### config.mk
export PLATFORM = asap7
export DESIGN_NAME = c2f_chunk_reader
export DESIGN_NICKNAME = d
export VERILOG_FILES = /design/src/rtl/tlp_xcvr_pkg.sv /design/src/rtl/c2f_skid2.sv /design/src/rtl/c2f_chunk_reader.sv
export SDC_FILE = /design/constraint.sdc
export NUM_CORES = 1
export LEC_CHECK = 0
export ABC_AREA = 1
export BUFFER_PORTS_ARGS = -buffer_cell BUFx2_ASAP7_75t_R
export CORE_ASPECT_RATIO = 1.2
export CORE_MARGIN = 0.5
export CORE_UTILIZATION = 40
export CORNER = BC
export CTS_CLUSTER_DIAMETER = 25
export DETAILED_ROUTE_END_ITERATION = 8
export PLACE_DENSITY = 0.62
export SLEW_MARGIN = 20
export SYNTH_ARGS = -nofsm -noshare
export SYNTH_HDL_FRONTEND = slang
export SYNTH_SLANG_ARGS = --single-unit
### constraint.sdc
# times in ps, capacitances in fF
create_clock -name clk_in -period 180 [get_ports clk_in]
set_input_delay 18 -clock clk_in [delete_from_list [all_inputs] [get_ports clk_in]]
set_output_delay 18 -clock clk_in [all_outputs]
set_load 5 [all_outputs]
### src/rtl/tlp_xcvr_pkg.sv
// Shared C2F ring geometry, address types and the beat record used by the chunk reader.
package tlp_xcvr_pkg;

   localparam int C2F_CHUNK_QW_NBITS  = 4;
   localparam int C2F_NUMCHUNKS_NBITS = 2;

   typedef logic [63:0] uint64;

   typedef logic [C2F_NUMCHUNKS_NBITS-1:0]                    C2FChunkPtr;
   typedef logic [C2F_CHUNK_QW_NBITS-1:0]                     C2FChunkOffset;
   typedef logic [C2F_NUMCHUNKS_NBITS+C2F_CHUNK_QW_NBITS-1:0] C2FAddr;

   // One returned qword plus its chunk-boundary tags
   typedef struct packed {
      uint64 data;
      logic  sop;
      logic  eop;
   } C2FBeat;

   typedef enum logic [1:0] {
      S_IDLE,
      S_STREAM,
      S_DRAIN
   } C2FReaderState;

endpackage

### src/rtl/c2f_skid2.sv
// Two-entry FIFO of C2F beats; entry0 is always the head so it stays put while stalled.
module c2f_skid2
   import tlp_xcvr_pkg::*;
(
   input  logic       clk_in,
   input  logic       rstn_in,
   input  logic       push,
   input  C2FBeat     pushBeat,
   input  logic       pop,
   output logic [1:0] occupancy,
   output C2FBeat     head
);

   C2FBeat     entry0;
   C2FBeat     entry1;
   logic [1:0] count;

   assign occupancy = count;
   assign head      = entry0;

   // Shift-style FIFO: pops move entry1 forward, pushes land in the first free slot
   always_ff @(posedge clk_in or negedge rstn_in) begin
      if (!rstn_in) begin
         count  <= 2'd0;
         entry0 <= '0;
         entry1 <= '0;
      end else begin
         case ({push, pop})
            2'b10: begin
               if (count == 2'd0) begin
                  entry0 <= pushBeat;
               end else begin
                  entry1 <= pushBeat;
               end
               count <= count + 2'd1;
            end
            2'b01: begin
               entry0 <= entry1;
               count  <= count - 2'd1;
            end
            2'b11: begin
               if (count == 2'd2) begin
                  entry0 <= entry1;
                  entry1 <= pushBeat;
               end else begin
                  entry0 <= pushBeat;
               end
            end
            default: begin
            end
         endcase
      end
   end

endmodule

### src/rtl/c2f_chunk_reader.sv
// Reads completed chunks out of the C2F RAM ring in order and streams them as 64-bit beats.
module c2f_chunk_reader
   import tlp_xcvr_pkg::*;
#(
   parameter int CHUNK_QW_NBITS  = C2F_CHUNK_QW_NBITS,
   parameter int NUMCHUNKS_NBITS = C2F_NUMCHUNKS_NBITS
) (
   input  logic                                clk_in,
   input  logic                                rstn_in,
   input  logic                                enable_in,
   input  logic [NUMCHUNKS_NBITS-1:0]          wrPtr_in,
   output logic [NUMCHUNKS_NBITS-1:0]          rdPtr_out,
   output logic                                dtAck_out,
   output logic [NUMCHUNKS_NBITS+CHUNK_QW_NBITS-1:0] ramAddr_out,
   input  logic [63:0]                         ramData_in,
   output logic [63:0]                         data_out,
   output logic                                valid_out,
   input  logic                                ready_in,
   output logic                                sop_out,
   output logic                                eop_out
);

   localparam int               OFF_W       = (CHUNK_QW_NBITS > 0) ? CHUNK_QW_NBITS : 1;
   localparam logic [OFF_W-1:0] LAST_OFFSET = OFF_W'((1 << CHUNK_QW_NBITS) - 1);

   C2FReaderState              state;
   C2FReaderState              stateNext;
   logic [NUMCHUNKS_NBITS-1:0] rdPtr;
   logic [OFF_W-1:0]           issueOffset;
   logic [OFF_W-1:0]           offsetNext;
   logic                       issueEn;
   logic                       inflight;
   logic                       inflightSop;
   logic                       inflightEop;
   logic                       dtAck;
   logic [1:0]                 occupancy;
   C2FBeat                     head;
   C2FBeat                     pushBeat;
   logic                       pop;
   logic                       ringEmpty;
   logic                       bufferRoom;
   logic                       chunkDone;
   logic [2:0]                 credit;

   assign valid_out  = (occupancy != 2'd0);
   assign pop        = valid_out && ready_in;
   assign ringEmpty  = (rdPtr == wrPtr_in);
   assign credit     = {1'b0, occupancy} + {2'b00, inflight} - {2'b00, pop};
   assign bufferRoom = (credit < 3'd2);
   assign chunkDone  = (state == S_DRAIN) && pop && head.eop;

   assign data_out  = head.data;
   assign sop_out   = valid_out && head.sop;
   assign eop_out   = valid_out && head.eop;
   assign rdPtr_out = rdPtr;
   assign dtAck_out = dtAck;

   assign pushBeat = '{data: ramData_in, sop: inflightSop, eop: inflightEop};

   generate
      if (CHUNK_QW_NBITS == 0) begin : gSingleQw
         assign ramAddr_out = rdPtr;
      end else begin : gMultiQw
         assign ramAddr_out = {rdPtr, issueOffset};
      end
   endgenerate

   c2f_skid2 skid (
      .clk_in    (clk_in),
      .rstn_in   (rstn_in),
      .push      (inflight),
      .pushBeat  (pushBeat),
      .pop       (pop),
      .occupancy (occupancy),
      .head      (head)
   );

   // Next-state and read-issue decision; the offset wraps to zero after the last qword
   always_comb begin
      stateNext  = state;
      issueEn    = 1'b0;
      offsetNext = issueOffset;
      case (state)
         S_IDLE: begin
            if (enable_in && !ringEmpty && bufferRoom) begin
               issueEn    = 1'b1;
               offsetNext = (issueOffset == LAST_OFFSET) ? '0 : issueOffset + 1'b1;
               stateNext  = (issueOffset == LAST_OFFSET) ? S_DRAIN : S_STREAM;
            end
         end
         S_STREAM: begin
            if (bufferRoom) begin
               issueEn    = 1'b1;
               offsetNext = (issueOffset == LAST_OFFSET) ? '0 : issueOffset + 1'b1;
               if (issueOffset == LAST_OFFSET) begin
                  stateNext = S_DRAIN;
               end
            end
         end
         S_DRAIN: begin
            if (chunkDone) begin
               stateNext = S_IDLE;
            end
         end
         default: begin
            stateNext = S_IDLE;
         end
      endcase
   end

   // State, issue offset, ring read pointer and the chunk-consumed acknowledge
   always_ff @(posedge clk_in or negedge rstn_in) begin
      if (!rstn_in) begin
         state       <= S_IDLE;
         issueOffset <= '0;
         rdPtr       <= '0;
         dtAck       <= 1'b0;
      end else begin
         state       <= stateNext;
         issueOffset <= offsetNext;
         dtAck       <= chunkDone;
         if (chunkDone) begin
            rdPtr <= rdPtr + 1'b1;
         end
      end
   end

   // Remember which reads are in flight so their data is tagged when it returns
   always_ff @(posedge clk_in or negedge rstn_in) begin
      if (!rstn_in) begin
         inflight    <= 1'b0;
         inflightSop <= 1'b0;
         inflightEop <= 1'b0;
      end else begin
         inflight    <= issueEn;
         inflightSop <= issueEn && (issueOffset == '0);
         inflightEop <= issueEn && (issueOffset == LAST_OFFSET);
      end
   end

endmodule

==> impl_metrics.csv, run 1 <==
group,metric,value,unit
global_routing,grt_max_degree,37,
sta,hold_viol_final,0,
die,die_h,19.61,um
sta,rsz0062_at_grt,"true",
yosys,synth_top_flop_cell,"DFFASRHQNx1",
die,placeableCoreArea,283.6,um2
layout,layout-drive-gt1-share,0.4645,
die,num_io_pins,146,
global_routing,grt_pass1_vias,8258,
placed_design,gp_congestion,0.5427,
yosys,yosysUniqueCellTypes,26,
yosys,synth_comb_area_leader,"compound AO/OA/AOI/OAI gates",
clock_network,insertion_delay,63,ps
global_routing,grt_use_total,0.09325,
critical_path,critPathRequiredTime,227,ps
yosys,synth_cells,797,
drt,drc,0,
drt,wl_m3,1.397,mm
yosys,yosysWarnings,1,
drt,top_layer,"M5",
pwr,totalPowerFinal,9.719,mW
critical_path,crit_path_end_kind,"flop",
pwr,leakage,92.10,nW
yosys,yosysTopAreaCell,"DFFASRHQNx1",
hold_path,holdPathStages,6,
yosys,ys_seq_elements,146,
clock_network,cts_inserted_buffers,17,
drt,via_per_inst,5.879,
drt,vias,8748,
outcome,status,"complete, but fails checks",
clock_network,cts_tree,"built",
drt,drtIter0Drc,57,
clock_network,cts_sinks,146,
hold_path,hold_path_class,"in -> reg",
die,die_w,16.50,um
sta,slew_viol_final,0,
pwr,vdd_drop_max,0.01470,V
yosys,synth_area,115.4,um2
yosys,postSynthAreaPerCell,0.1448,um2
sta,fin_ws,-13.59,ps
placed_design,hpwl,1.547,mm
yosys,synth_top_area_share,0.4797,
placed_design,place_area,134.4,um2
clock_network,clock_path_buffers,2,
yosys,synthAdderAreaFrac,0,
critical_path,worstPathArrival,240,ps
clock_network,path_clk_slew,14,ps
yosys,synth_compound_area_frac,0.2305,
drt,ant_nets,0,
critical_path,start_kind,"flop",
global_routing,gr-total-overflow,0,
critical_path,crit_fanout,28,
layout,final.fill_count,1453,
sta,worst_slew_pin_slew,63.93,ps
yosys,ys_seq_area_frac,0.4797,
sta,setup_violations,135,
placed_design,portBuffers,145,
die,rows,68,
outcome,violations,"setup timing",
critical_path,rr_startpoint,"skid.occupancy[0]",
drt,wl_m4,167,um
drt,firstDrtPassIters,3,
pwr,powerDensity,56470,nW/um2
yosys,synth-xor-area-share,0.01529,
sta,slew_headroom,0.8002,
sta,clock_skew,3.475,ps
yosys,synthArstFlopShare,1.000,
die,floorplan.initialDensity,0.4069,
sta,post-route-period-util,1.075,
run,cap_viol_max_count,0,
hold_path,hp-start,"ramData_in[62]",
yosys,synth_common_cells,"DFFASRHQNx1 (146), INVx1 (146), NAND2x1 (132)",
critical_path,path_class,"reg -> reg",
global_routing,grt_first_pass_wirelength,3.872,mm
drt,post_drt_wl_per_cell,1.693,um
die,dieArea,323.6,um2
clock_network,ctsRootBufferMaster,"BUFx4",
layout,design_area,172.1,um2
critical_path,crit_start,"skid.occupancy[0]",
critical_path,ff2ff_path_depth,7,
drt,wl_m2,885,um
yosys,synthTopCellsByArea,"DFFASRHQNx1 (48%), NAND2x1 (10%), AOI22x1 (8.1%)",
sta,timing.fmax,5166,MHz
sta,period_needed,193.6,ps
layout,n_antenna_cell,0,
yosys,synth_simple_gate_area_share,0.1380,
layout,area_delta_synth_final,49.17,%
drt,routed_wl,2.519,mm
clock_network,htreeDepth,4,
layout,nNetsFinal,1410,
## sequential cells by signal, indices dropped and copies added, names as in the netlist
signal          flops
skid.entry1        66
skid.head          66
issueOffset         4
rdPtr_out           2
skid.occupancy      2
state               2
dtAck_out           1
inflight            1
inflightEop         1
inflightSop         1
## critical path: stages (launching register included)
cell         delay (ps)
DFFASRHQNx1          49
BUFx3                21
NAND2x2              12
NAND2x2               9
NOR2x2               17
BUFx10               25
AOI21x1              14
AOI22x1              13
## area by class of cell
| type | instances | area [um2] | share of cell area |
|---|---|---|---|
| flip-flops and latches | 146 | 55.35 | 0.3216 |
| multi-input cells | 393 | 48.26 | 0.2804 |
| repair buffers | 489 | 46.79 | 0.2718 |
| inverters | 147 | 6.546 | 0.03803 |
| tie cells | 146 | 6.386 | 0.03710 |
| well taps | 136 | 3.966 | 0.02304 |
| clock buffers | 20 | 3.849 | 0.02236 |
| clock inverters | 11 | 0.9769 | 0.005676 |
## repair_timing
action	in CTS	in global routing
pin swaps	14	61
setup buffers	12	45
setup endpoints to repair	135	141
gates resized for setup	103	107
cloned	12	16
hold buffers	201	1
endpoints found under the hold margin	281	1
## where the power goes
part | switching, mW | internal, mW | total (mW) | leakage [nW]
Combinational | 3.15 | 2.78 | 5.92 | 70.6
Sequential | 0.495 | 2.14 | 2.64 | 17.1
Clock | 0.526 | 0.631 | 1.16 | 4.37
Total | 4.17 | 5.55 | 9.72 | 92.1
## kinds of logic (layout without fill, tap and decap cells)
kind of cell,count (synthesis),after routing
buffers and inverters,257,667
AOI/OAI and AO/OA,213,213
and+or+nand+nor,169,169
DFF,146,146
xor gates and xnor gates,11,11
other,1,146
## stage by stage
step           setup TNS [ps]  instances    util  setup WS, ps  hold slack (ps)
2_1_floorplan               0        942       -        0.4537            1.097
3_3_place_gp           -548.4       1174  0.4740        -9.360            23.36
3_5_place_dp           -772.7       1174  0.4740        -11.70            23.03
4_1_cts                -750.8       1430  0.5705        -11.00            2.914
5_1_grt                 -1842       1488  0.6070        -19.29           0.4014
6_report                -1080       1488  0.6070        -13.59            2.851
## path summary, 6_finish.rpt
| kind | slack, ps | endpoint |
|---|---|---|
| worst max-delay path | -14 | skid.head[21] |
| worst min-delay path | 3 | skid.entry1[64] |
| worst max register to register | -14 | skid.head[21] |
| worst min register to register | 38 | skid.entry1[16] |
| max in group asynchronous | 142 | skid.head[49] |
| min in group asynchronous | 9 | skid.entry1[62] |
## per-layer routing
| metal | vias to the layer above | GRT usage |
|---|---|---|
| M6 | 0 | 0 |
| M1 | 3365 | - |
| M3 | 397 | 0.2010 |
| M5 | 0 | 0.02507 |
| M2 | 4883 | 0.2052 |
| M4 | 103 | 0.02238 |
| M7 | - | 0 |
## placed cells by master, fill, tap and decap left out, drive strengths merged
master,Yosys,layout
DFFASRHQN,146,146
OA21,4,4
NAND2,146,146
BUF,110,509
NOR2,14,14
AND2,4,4
INV,147,158
OAI21,76,76
OA211,1,1
AO21,2,2
XOR2,9,9
XNOR2,2,2
TIEHI,1,146
AND3,3,3
AOI21,66,66
NAND3,1,1
AOI22,64,64
NOR3,1,1
Note: power is estimated with default switching activity, not from simulation.
==> run 2, diff against run 1 <==
--- a/config.mk
+++ b/config.mk
@@ -8,12 +8,13 @@
 export ABC_AREA = 1
 export BUFFER_PORTS_ARGS = -buffer_cell BUFx2_ASAP7_75t_R
 export CORE_ASPECT_RATIO = 1.2
-export CORE_MARGIN = 0.5
+export CORE_MARGIN = 1
 export CORE_UTILIZATION = 40
 export CORNER = BC
 export CTS_CLUSTER_DIAMETER = 25
 export DETAILED_ROUTE_END_ITERATION = 8
 export PLACE_DENSITY = 0.62
+export REMOVE_ABC_BUFFERS = 1
 export SLEW_MARGIN = 20
 export SYNTH_ARGS = -nofsm -noshare
 export SYNTH_HDL_FRONTEND = slang
==> run 2 against run 1 <==
Compared with the run above:
- die area is 11% higher
- global-route usage is 1.1 points lower
- hold slack worse by 0.87 ps
- the flow still finishes with violations (setup timing)
- critical endpoint is now skid.head[17]
- largest cell class unchanged
- total power is 4.9% lower
- fmax is 0.84% higher
- clock power is 4% higher
- combinational power is 8.8% lower
==> impl_metrics.csv, run 2 (synthesis gave the netlist of run 1 again) <==
group,metric,value,unit
critical_path,crit_fanout,7,
pwr,p_int,5.261,mW
drt,post_drt_wl_per_cell,1.680,um
critical_path,worstPathArrival,239,ps
pwr,vdd_drop_max,0.01413,V
placed_design,gp_congestion,0.5453,
outcome,status,"complete, but fails checks",
clock_network,cts_inserted_buffers,17,
drt,firstDrtPassIters,3,
hold_path,hp-start,"ramData_in[5]",
run,cap_viol_max_count,0,
pwr,totalPowerFinal,9.245,mW
drt,ant_nets,0,
sta,timing.fmax,5209,MHz
global_routing,grt_max_degree,30,
pwr,clkPwrFrac,0.130,
sta,post-route-period-util,1.066,
sta,period_needed,192.0,ps
layout,seq_area,55.35,um2
die,dieArea,360.7,um2
critical_path,critPathRequiredTime,227,ps
critical_path,rrSetupSlack,-12,ps
drt,via_per_inst,5.833,
clock_network,htreeDepth,4,
placed_design,hpwl,1.636,mm
critical_path,crit_path_end_kind,"flop",
clock_network,clock_path_buffers,2,
sta,fin_ws,-11.97,ps
die,rows,68,
clock_network,cts_tree,"built",
die,die_h,20.61,um
die,die_w,17.50,um
global_routing,gr-total-overflow,0,
sta,worst_slew_pin_slew,94.92,ps
pwr,p_comb_frac,0.585,
die,num_io_pins,146,
sta,slew_viol_final,0,
sta,slew_headroom,0.7034,
sta,rsz0062_at_grt,"true",
hold_path,holdPathEnd,"skid.entry1[7]",
layout,area_delta_synth_final,44.55,%
layout,final_common_cell,"BUFx2",
layout,n_antenna_cell,0,
global_routing,grt_first_pass_wirelength,3.889,mm
drt,routed_wl,2.417,mm
pwr,leakage,87.43,nW
critical_path,start_kind,"flop",
hold_path,hold_path_class,"in -> reg",
clock_network,ctsRootBufferMaster,"BUFx4",
die,placeableCoreArea,283.6,um2
drt,drc,0,
clock_network,path_clk_slew,14,ps
pwr,switchingPower,3.984,mW
die,floorplan.initialDensity,0.4069,
critical_path,r2r-end,"skid.head[17]",
global_routing,top_usage_layer,"M2",
placed_design,place_area,134.7,um2
placed_design,portBuffers,145,
global_routing,m2_usage,0.1830,
layout,final.fill_count,1416,
critical_path,rr_startpoint,"skid.occupancy[0]",
drt,drtIter0Drc,114,
outcome,violations,"setup timing",
layout,layout_common_cells,"BUFx2 (342), DFFASRHQNx1 (146), TIEHIx1 (146), INVx1 (144), NAND2x2 (78)",
sta,setup_violations,133,
critical_path,path_class,"reg -> reg",
layout,design_area,166.8,um2
layout,nNetsFinal,1362,
sta,fin_hold_ws,1.985,ps
clock_network,insertion_delay,67,ps
global_routing,grt_pass1_vias,8170,
global_routing,grt_use_total,0.08196,
layout,layout-drive-gt1-share,0.4428,
drt,vias,8394,
global_routing,grtUsagem4,0.02562,
sta,hold_viol_final,0,
hold_path,holdPathStages,6,
pwr,powerDensity,55430,nW/um2
global_routing,use_m3,0.1654,
layout,multi_input_area,48.26,um2
pwr,swShare,0.4309,
critical_path,ff2ff_path_depth,9,
sta,clock_skew,7.637,ps
pwr,p_seq_frac,0.285,
clock_network,cts_sinks,146,
-- run 2: cell count changes in the layout (fill, tap and decap cells not counted), moves of 2 or more --
cell and change:
BUFx4 +2, INVx3 +2, INVx5 -3, INVx1 +2, BUFx6f -6, BUFx4f -2
BUFx12 +2, BUFx3 -37, INVx2 -2, BUFx12f -6, INVx4 -3
-- run 2: routing by layer --
metal | share of wire | routed length (um) | vias up
M1 | - | - | 3268
M2 | 0.38 | 916 | 4691
M3 | 0.51 | 1243 | 333
M4 | 0.066 | 160 | 102
M5 | 0.039 | 95 | 0
M6 | 0 | 0 | 0
M7 | 0 | 0 | -
-- run 2: worst max-delay path, stage by stage, from the launching register on --
cell         delay [ps]
DFFASRHQNx1          45
BUFx3                20
NAND2x2              10
NAND2x2              12
NOR2x2               17
INVx5                13
BUFx3                17
BUFx12f              13
NAND2x1               9
AOI22x1              10
-- run 2: how the worst max path moves through the flow --
stage | start | end | slack [ps] | cells after the start
finish | skid.occupancy[0] | skid.head[17] | -12 | 9
global placement | skid.occupancy[0] | skid.head[3] | -6 | 7
CTS | skid.occupancy[1] | eop_out | -6 | 4
detailed placement | skid.occupancy[0] | skid.head[19] | -7 | 7
global route | skid.occupancy[0] | skid.head[8] | -17 | 9
floorplan | skid.occupancy[0] | skid.head[0] | -465 | 7
-- run 2: timing repair --
action	CTS	global route
setup endpoints to repair	86	142
resized for setup	59	107
hold buffers	200	2
hold endpoints to repair	161	2
pin swaps	17	31
setup buffers	7	14
gates cloned	0	13
-- run 2: through the flow --
stage / utilization / setup TNS (ps) / setup slack, ps / std cells
6_report: 0.5882 / -1010 / -11.97 / 1439
5_1_grt: 0.5882 / -1646 / -17.31 / 1439
4_1_cts: 0.5580 / -306.6 / -5.973 / 1411
3_5_place_dp: 0.4749 / -318.4 / -7.402 / 1175
3_3_place_gp: 0.4749 / -219.7 / -5.513 / 1175
2_1_floorplan: - / -40560 / -465.0 / 832
-- run 2: final cells by class --
type                       count  area share
tie                          146     0.03829
tap                          136     0.02378
sequential                   146      0.3318
timing repair buffer         441      0.2475
inverter                     147     0.03907
clock buffer                  23     0.02692
clock inverter                 7    0.003322
multi-input combinational    393      0.2893
-- run 2: power groups by stage --
stage / combinational [mW] / clock [mW] / sequential, mW
floorplan: 2.82 / 0 / 2.43
global placement: 4.35 / 0 / 2.67
detailed placement: 4.38 / 0 / 2.67
CTS: 4.84 / 1.22 / 2.64
global route: 5.63 / 1.26 / 2.68
finish: 5.40 / 1.21 / 2.64
==> run 3, diff against run 2 <==
--- a/config.mk
+++ b/config.mk
@@ -13,7 +13,7 @@
 export CORNER = BC
 export CTS_CLUSTER_DIAMETER = 25
 export DETAILED_ROUTE_END_ITERATION = 8
-export PLACE_DENSITY = 0.62
+export PLACE_DENSITY_LB_ADDON = 0.3
 export REMOVE_ABC_BUFFERS = 1
 export SLEW_MARGIN = 20
 export SYNTH_ARGS = -nofsm -noshare
==> run 3 against run 2 <==
Compared with the run above:
- the flow still finishes with violations (setup timing)
- total power up 2.5%
- setup slack better by 0.27 ps
- fmax up 0.14%
- sequential power about the same
- first-iteration DRC count up 18%
- final cell count up 1.2%
- critical endpoint is now skid.entry1[4]
- highest routed layer unchanged
==> impl_metrics.csv, run 3 (synthesis gave the netlist of run 1 again) <==
group,metric,value,unit
outcome,status,"complete, but fails checks",
outcome,violations,"setup timing",
critical_path,slowest_delay,45,ps
sta,setup_tns,-746.9,ps
pwr,leakage,88.49,nW
global_routing,grt_use_total,0.08283,
critical_path,cp_common_cell,"BUFx12f",
layout,multi_input_area,47.73,um2
drt,drtIter0Drc,135,
clock_network,path_clk_slew,14,ps
pwr,swShare,0.4297,
layout,final_cells,1456,
critical_path,crit_path_end_kind,"flop",
layout,design_area,168.5,um2
clock_network,cts_tree,"built",
critical_path,cp.buffers_inverters,4,
drt,vias,8472,
critical_path,critPathRequiredTime,227,ps
sta,worst_slew_pin_slew,102.6,ps
die,die_h,20.61,um
global_routing,gr-total-overflow,0,
layout,seq_area,55.35,um2
layout,area_delta_synth_final,45.99,%
global_routing,grt_first_pass_wirelength,3.920,mm
hold_path,holdPathEnd,"skid.entry1[6]",
die,dieArea,360.7,um2
sta,period_needed,191.7,ps
pwr,switchingPower,4.072,mW
critical_path,crit_chain,"BUFx3, NAND2x2, OA211x2, BUFx6f, BUFx12f, BUFx12f, NAND2x1, OAI21x1",
global_routing,m2_usage,0.1826,
placed_design,portBuffers,145,
drt,firstDrtPassIters,3,
run,cap_viol_max_count,0,
pwr,p_seq_frac,0.278,
pwr,clkPwrFrac,0.125,
critical_path,path_class,"reg -> reg",
critical_path,cp_slowest_cell,"DFFASRHQNx1",
sta,slew_headroom,0.6794,
die,num_io_pins,146,
global_routing,grtUsagem4,0.02474,
die,placeableCoreArea,283.6,um2
critical_path,rr_startpoint,"skid.occupancy[0]",
sta,timing.fmax,5216,MHz
hold_path,hold_path_class,"in -> reg",
layout,layout-drive-gt1-share,0.4424,
global_routing,grt_max_degree,47,
pwr,p_int,5.404,mW
sta,fin_hold_ws,2.762,ps
sta,slew_viol_final,0,
layout,layout_common_cells,"BUFx2 (344), DFFASRHQNx1 (146), TIEHIx1 (146), INVx1 (145), NAND2x1 (77)",
layout,fin_util,0.5941,
drt,via_per_inst,5.819,
global_routing,top_usage_layer,"M2",
die,floorplan.initialDensity,0.4069,
critical_path,start_kind,"flop",
drt,routed_wl,2.432,mm
pwr,totalPowerFinal,9.477,mW
critical_path,worstPathArrival,238,ps
sta,rsz0062_at_grt,"true",
placed_design,place_area,134.3,um2
global_routing,grt_pass1_vias,8278,
critical_path,rrSetupSlack,-12,ps
global_routing,use_m3,0.1700,
sta,fin_ws,-11.70,ps
critical_path,ff2ff_path_depth,8,
drt,post_drt_wl_per_cell,1.670,um
die,die_w,17.50,um
critical_path,crit_fanout,6,
clock_network,htreeDepth,4,
clock_network,cts_sinks,146,
critical_path,cp_top_family,"buffers and inverters",
pwr,vdd_drop_max,0.01399,V
layout,n_antenna_cell,0,
die,rows,68,
drt,drc,0,
placed_design,pre_cts_slack,-7.455,ps
critical_path,r2r-end,"skid.entry1[4]",
placed_design,gp_congestion,0.5453,
clock_network,cts_inserted_buffers,17,
placed_design,hpwl,1.606,mm
drt,ant_nets,0,
placed_design,dp_cells,1170,
clock_network,ctsRootBufferMaster,"BUFx4",
layout,final.fill_count,1435,
sta,post-route-period-util,1.065,
sta,clock_skew,3.690,ps
sta,hold_viol_final,0,
hold_path,holdPathStages,6,
pwr,p_comb_frac,0.597,
hold_path,hp-start,"ramData_in[4]",
pwr,powerDensity,56260,nW/um2
sta,setup_violations,125,
clock_network,insertion_delay,63,ps
layout,final_common_cell,"BUFx2",
layout,nNetsFinal,1377,
clock_network,clock_path_buffers,2,
-- run 3: changes by cell type in the layout (fill, tap and decap cells not counted), moves of 2 or more --
cell / change
BUFx4f: -4
INVx5: +2
BUFx3: +17
BUFx6f: -5
INVx3: -4
BUFx12f: +6
INVx4: +5
NAND2x1: +9
BUFx12: -2
BUFx10: -2
NAND2x2: -9
BUFx2: +2
-- run 3: power by group through the flow --
stage	clock network [mW]	logic [mW]	registers (mW)
2_1_floorplan	0	2.82	2.43
3_3_place_gp	0	4.33	2.66
3_5_place_dp	0	4.36	2.67
4_1_cts	1.20	5.07	2.64
5_1_grt	1.24	5.90	2.67
6_report	1.18	5.66	2.63
-- run 3: tightest hold or removal path, stage by stage --
cell and delay, ps:
BUFx2 10, BUFx2 12, BUFx2 12, BUFx2 15, NAND2x2 7, OAI21x1 5
-- run 3: worst max path at each step --
| stage | from | end | slack [ps] | cells past startpoint |
|---|---|---|---|---|
| 2_1_floorplan | skid.occupancy[0] | skid.head[0] | -465 | 7 |
| 3_3_place_gp | skid.occupancy[0] | skid.head[17] | -5 | 8 |
| 3_5_place_dp | skid.occupancy[0] | skid.head[10] | -7 | 7 |
| 4_1_cts | skid.occupancy[1] | eop_out | -7 | 4 |
| 5_1_grt | skid.occupancy[0] | skid.entry1[4] | -17 | 8 |
| 6_report | skid.occupancy[0] | skid.entry1[4] | -12 | 8 |
-- run 3: timing repair --
action                                  CTS  global route
setup buffers                            17            19
cloned                                    7            11
pin swaps                                28            25
resized for setup                        65            88
hold buffers                            201             0
hold endpoints to repair                206             0
endpoints found under the setup margin   85           145
-- run 3: per-layer routing --
metal,routed length [um],part of all wire
M2,886,0.36
M6,0,0
M7,0,0
M5,97,0.040
M3,1256,0.52
M4,191,0.079
-- run 3: final cells by class --
| type | instances | area share |
|---|---|---|
| clock buffers | 22 | 0.02432 |
| inverters | 147 | 0.03860 |
| well taps | 136 | 0.02354 |
| tie cells | 146 | 0.03791 |
| repair inverters | 1 | 0.0003462 |
| flip-flops and latches | 146 | 0.3285 |
| repair buffers | 455 | 0.2580 |
| clock inverters | 10 | 0.005366 |
| multi-input cells | 393 | 0.2834 |
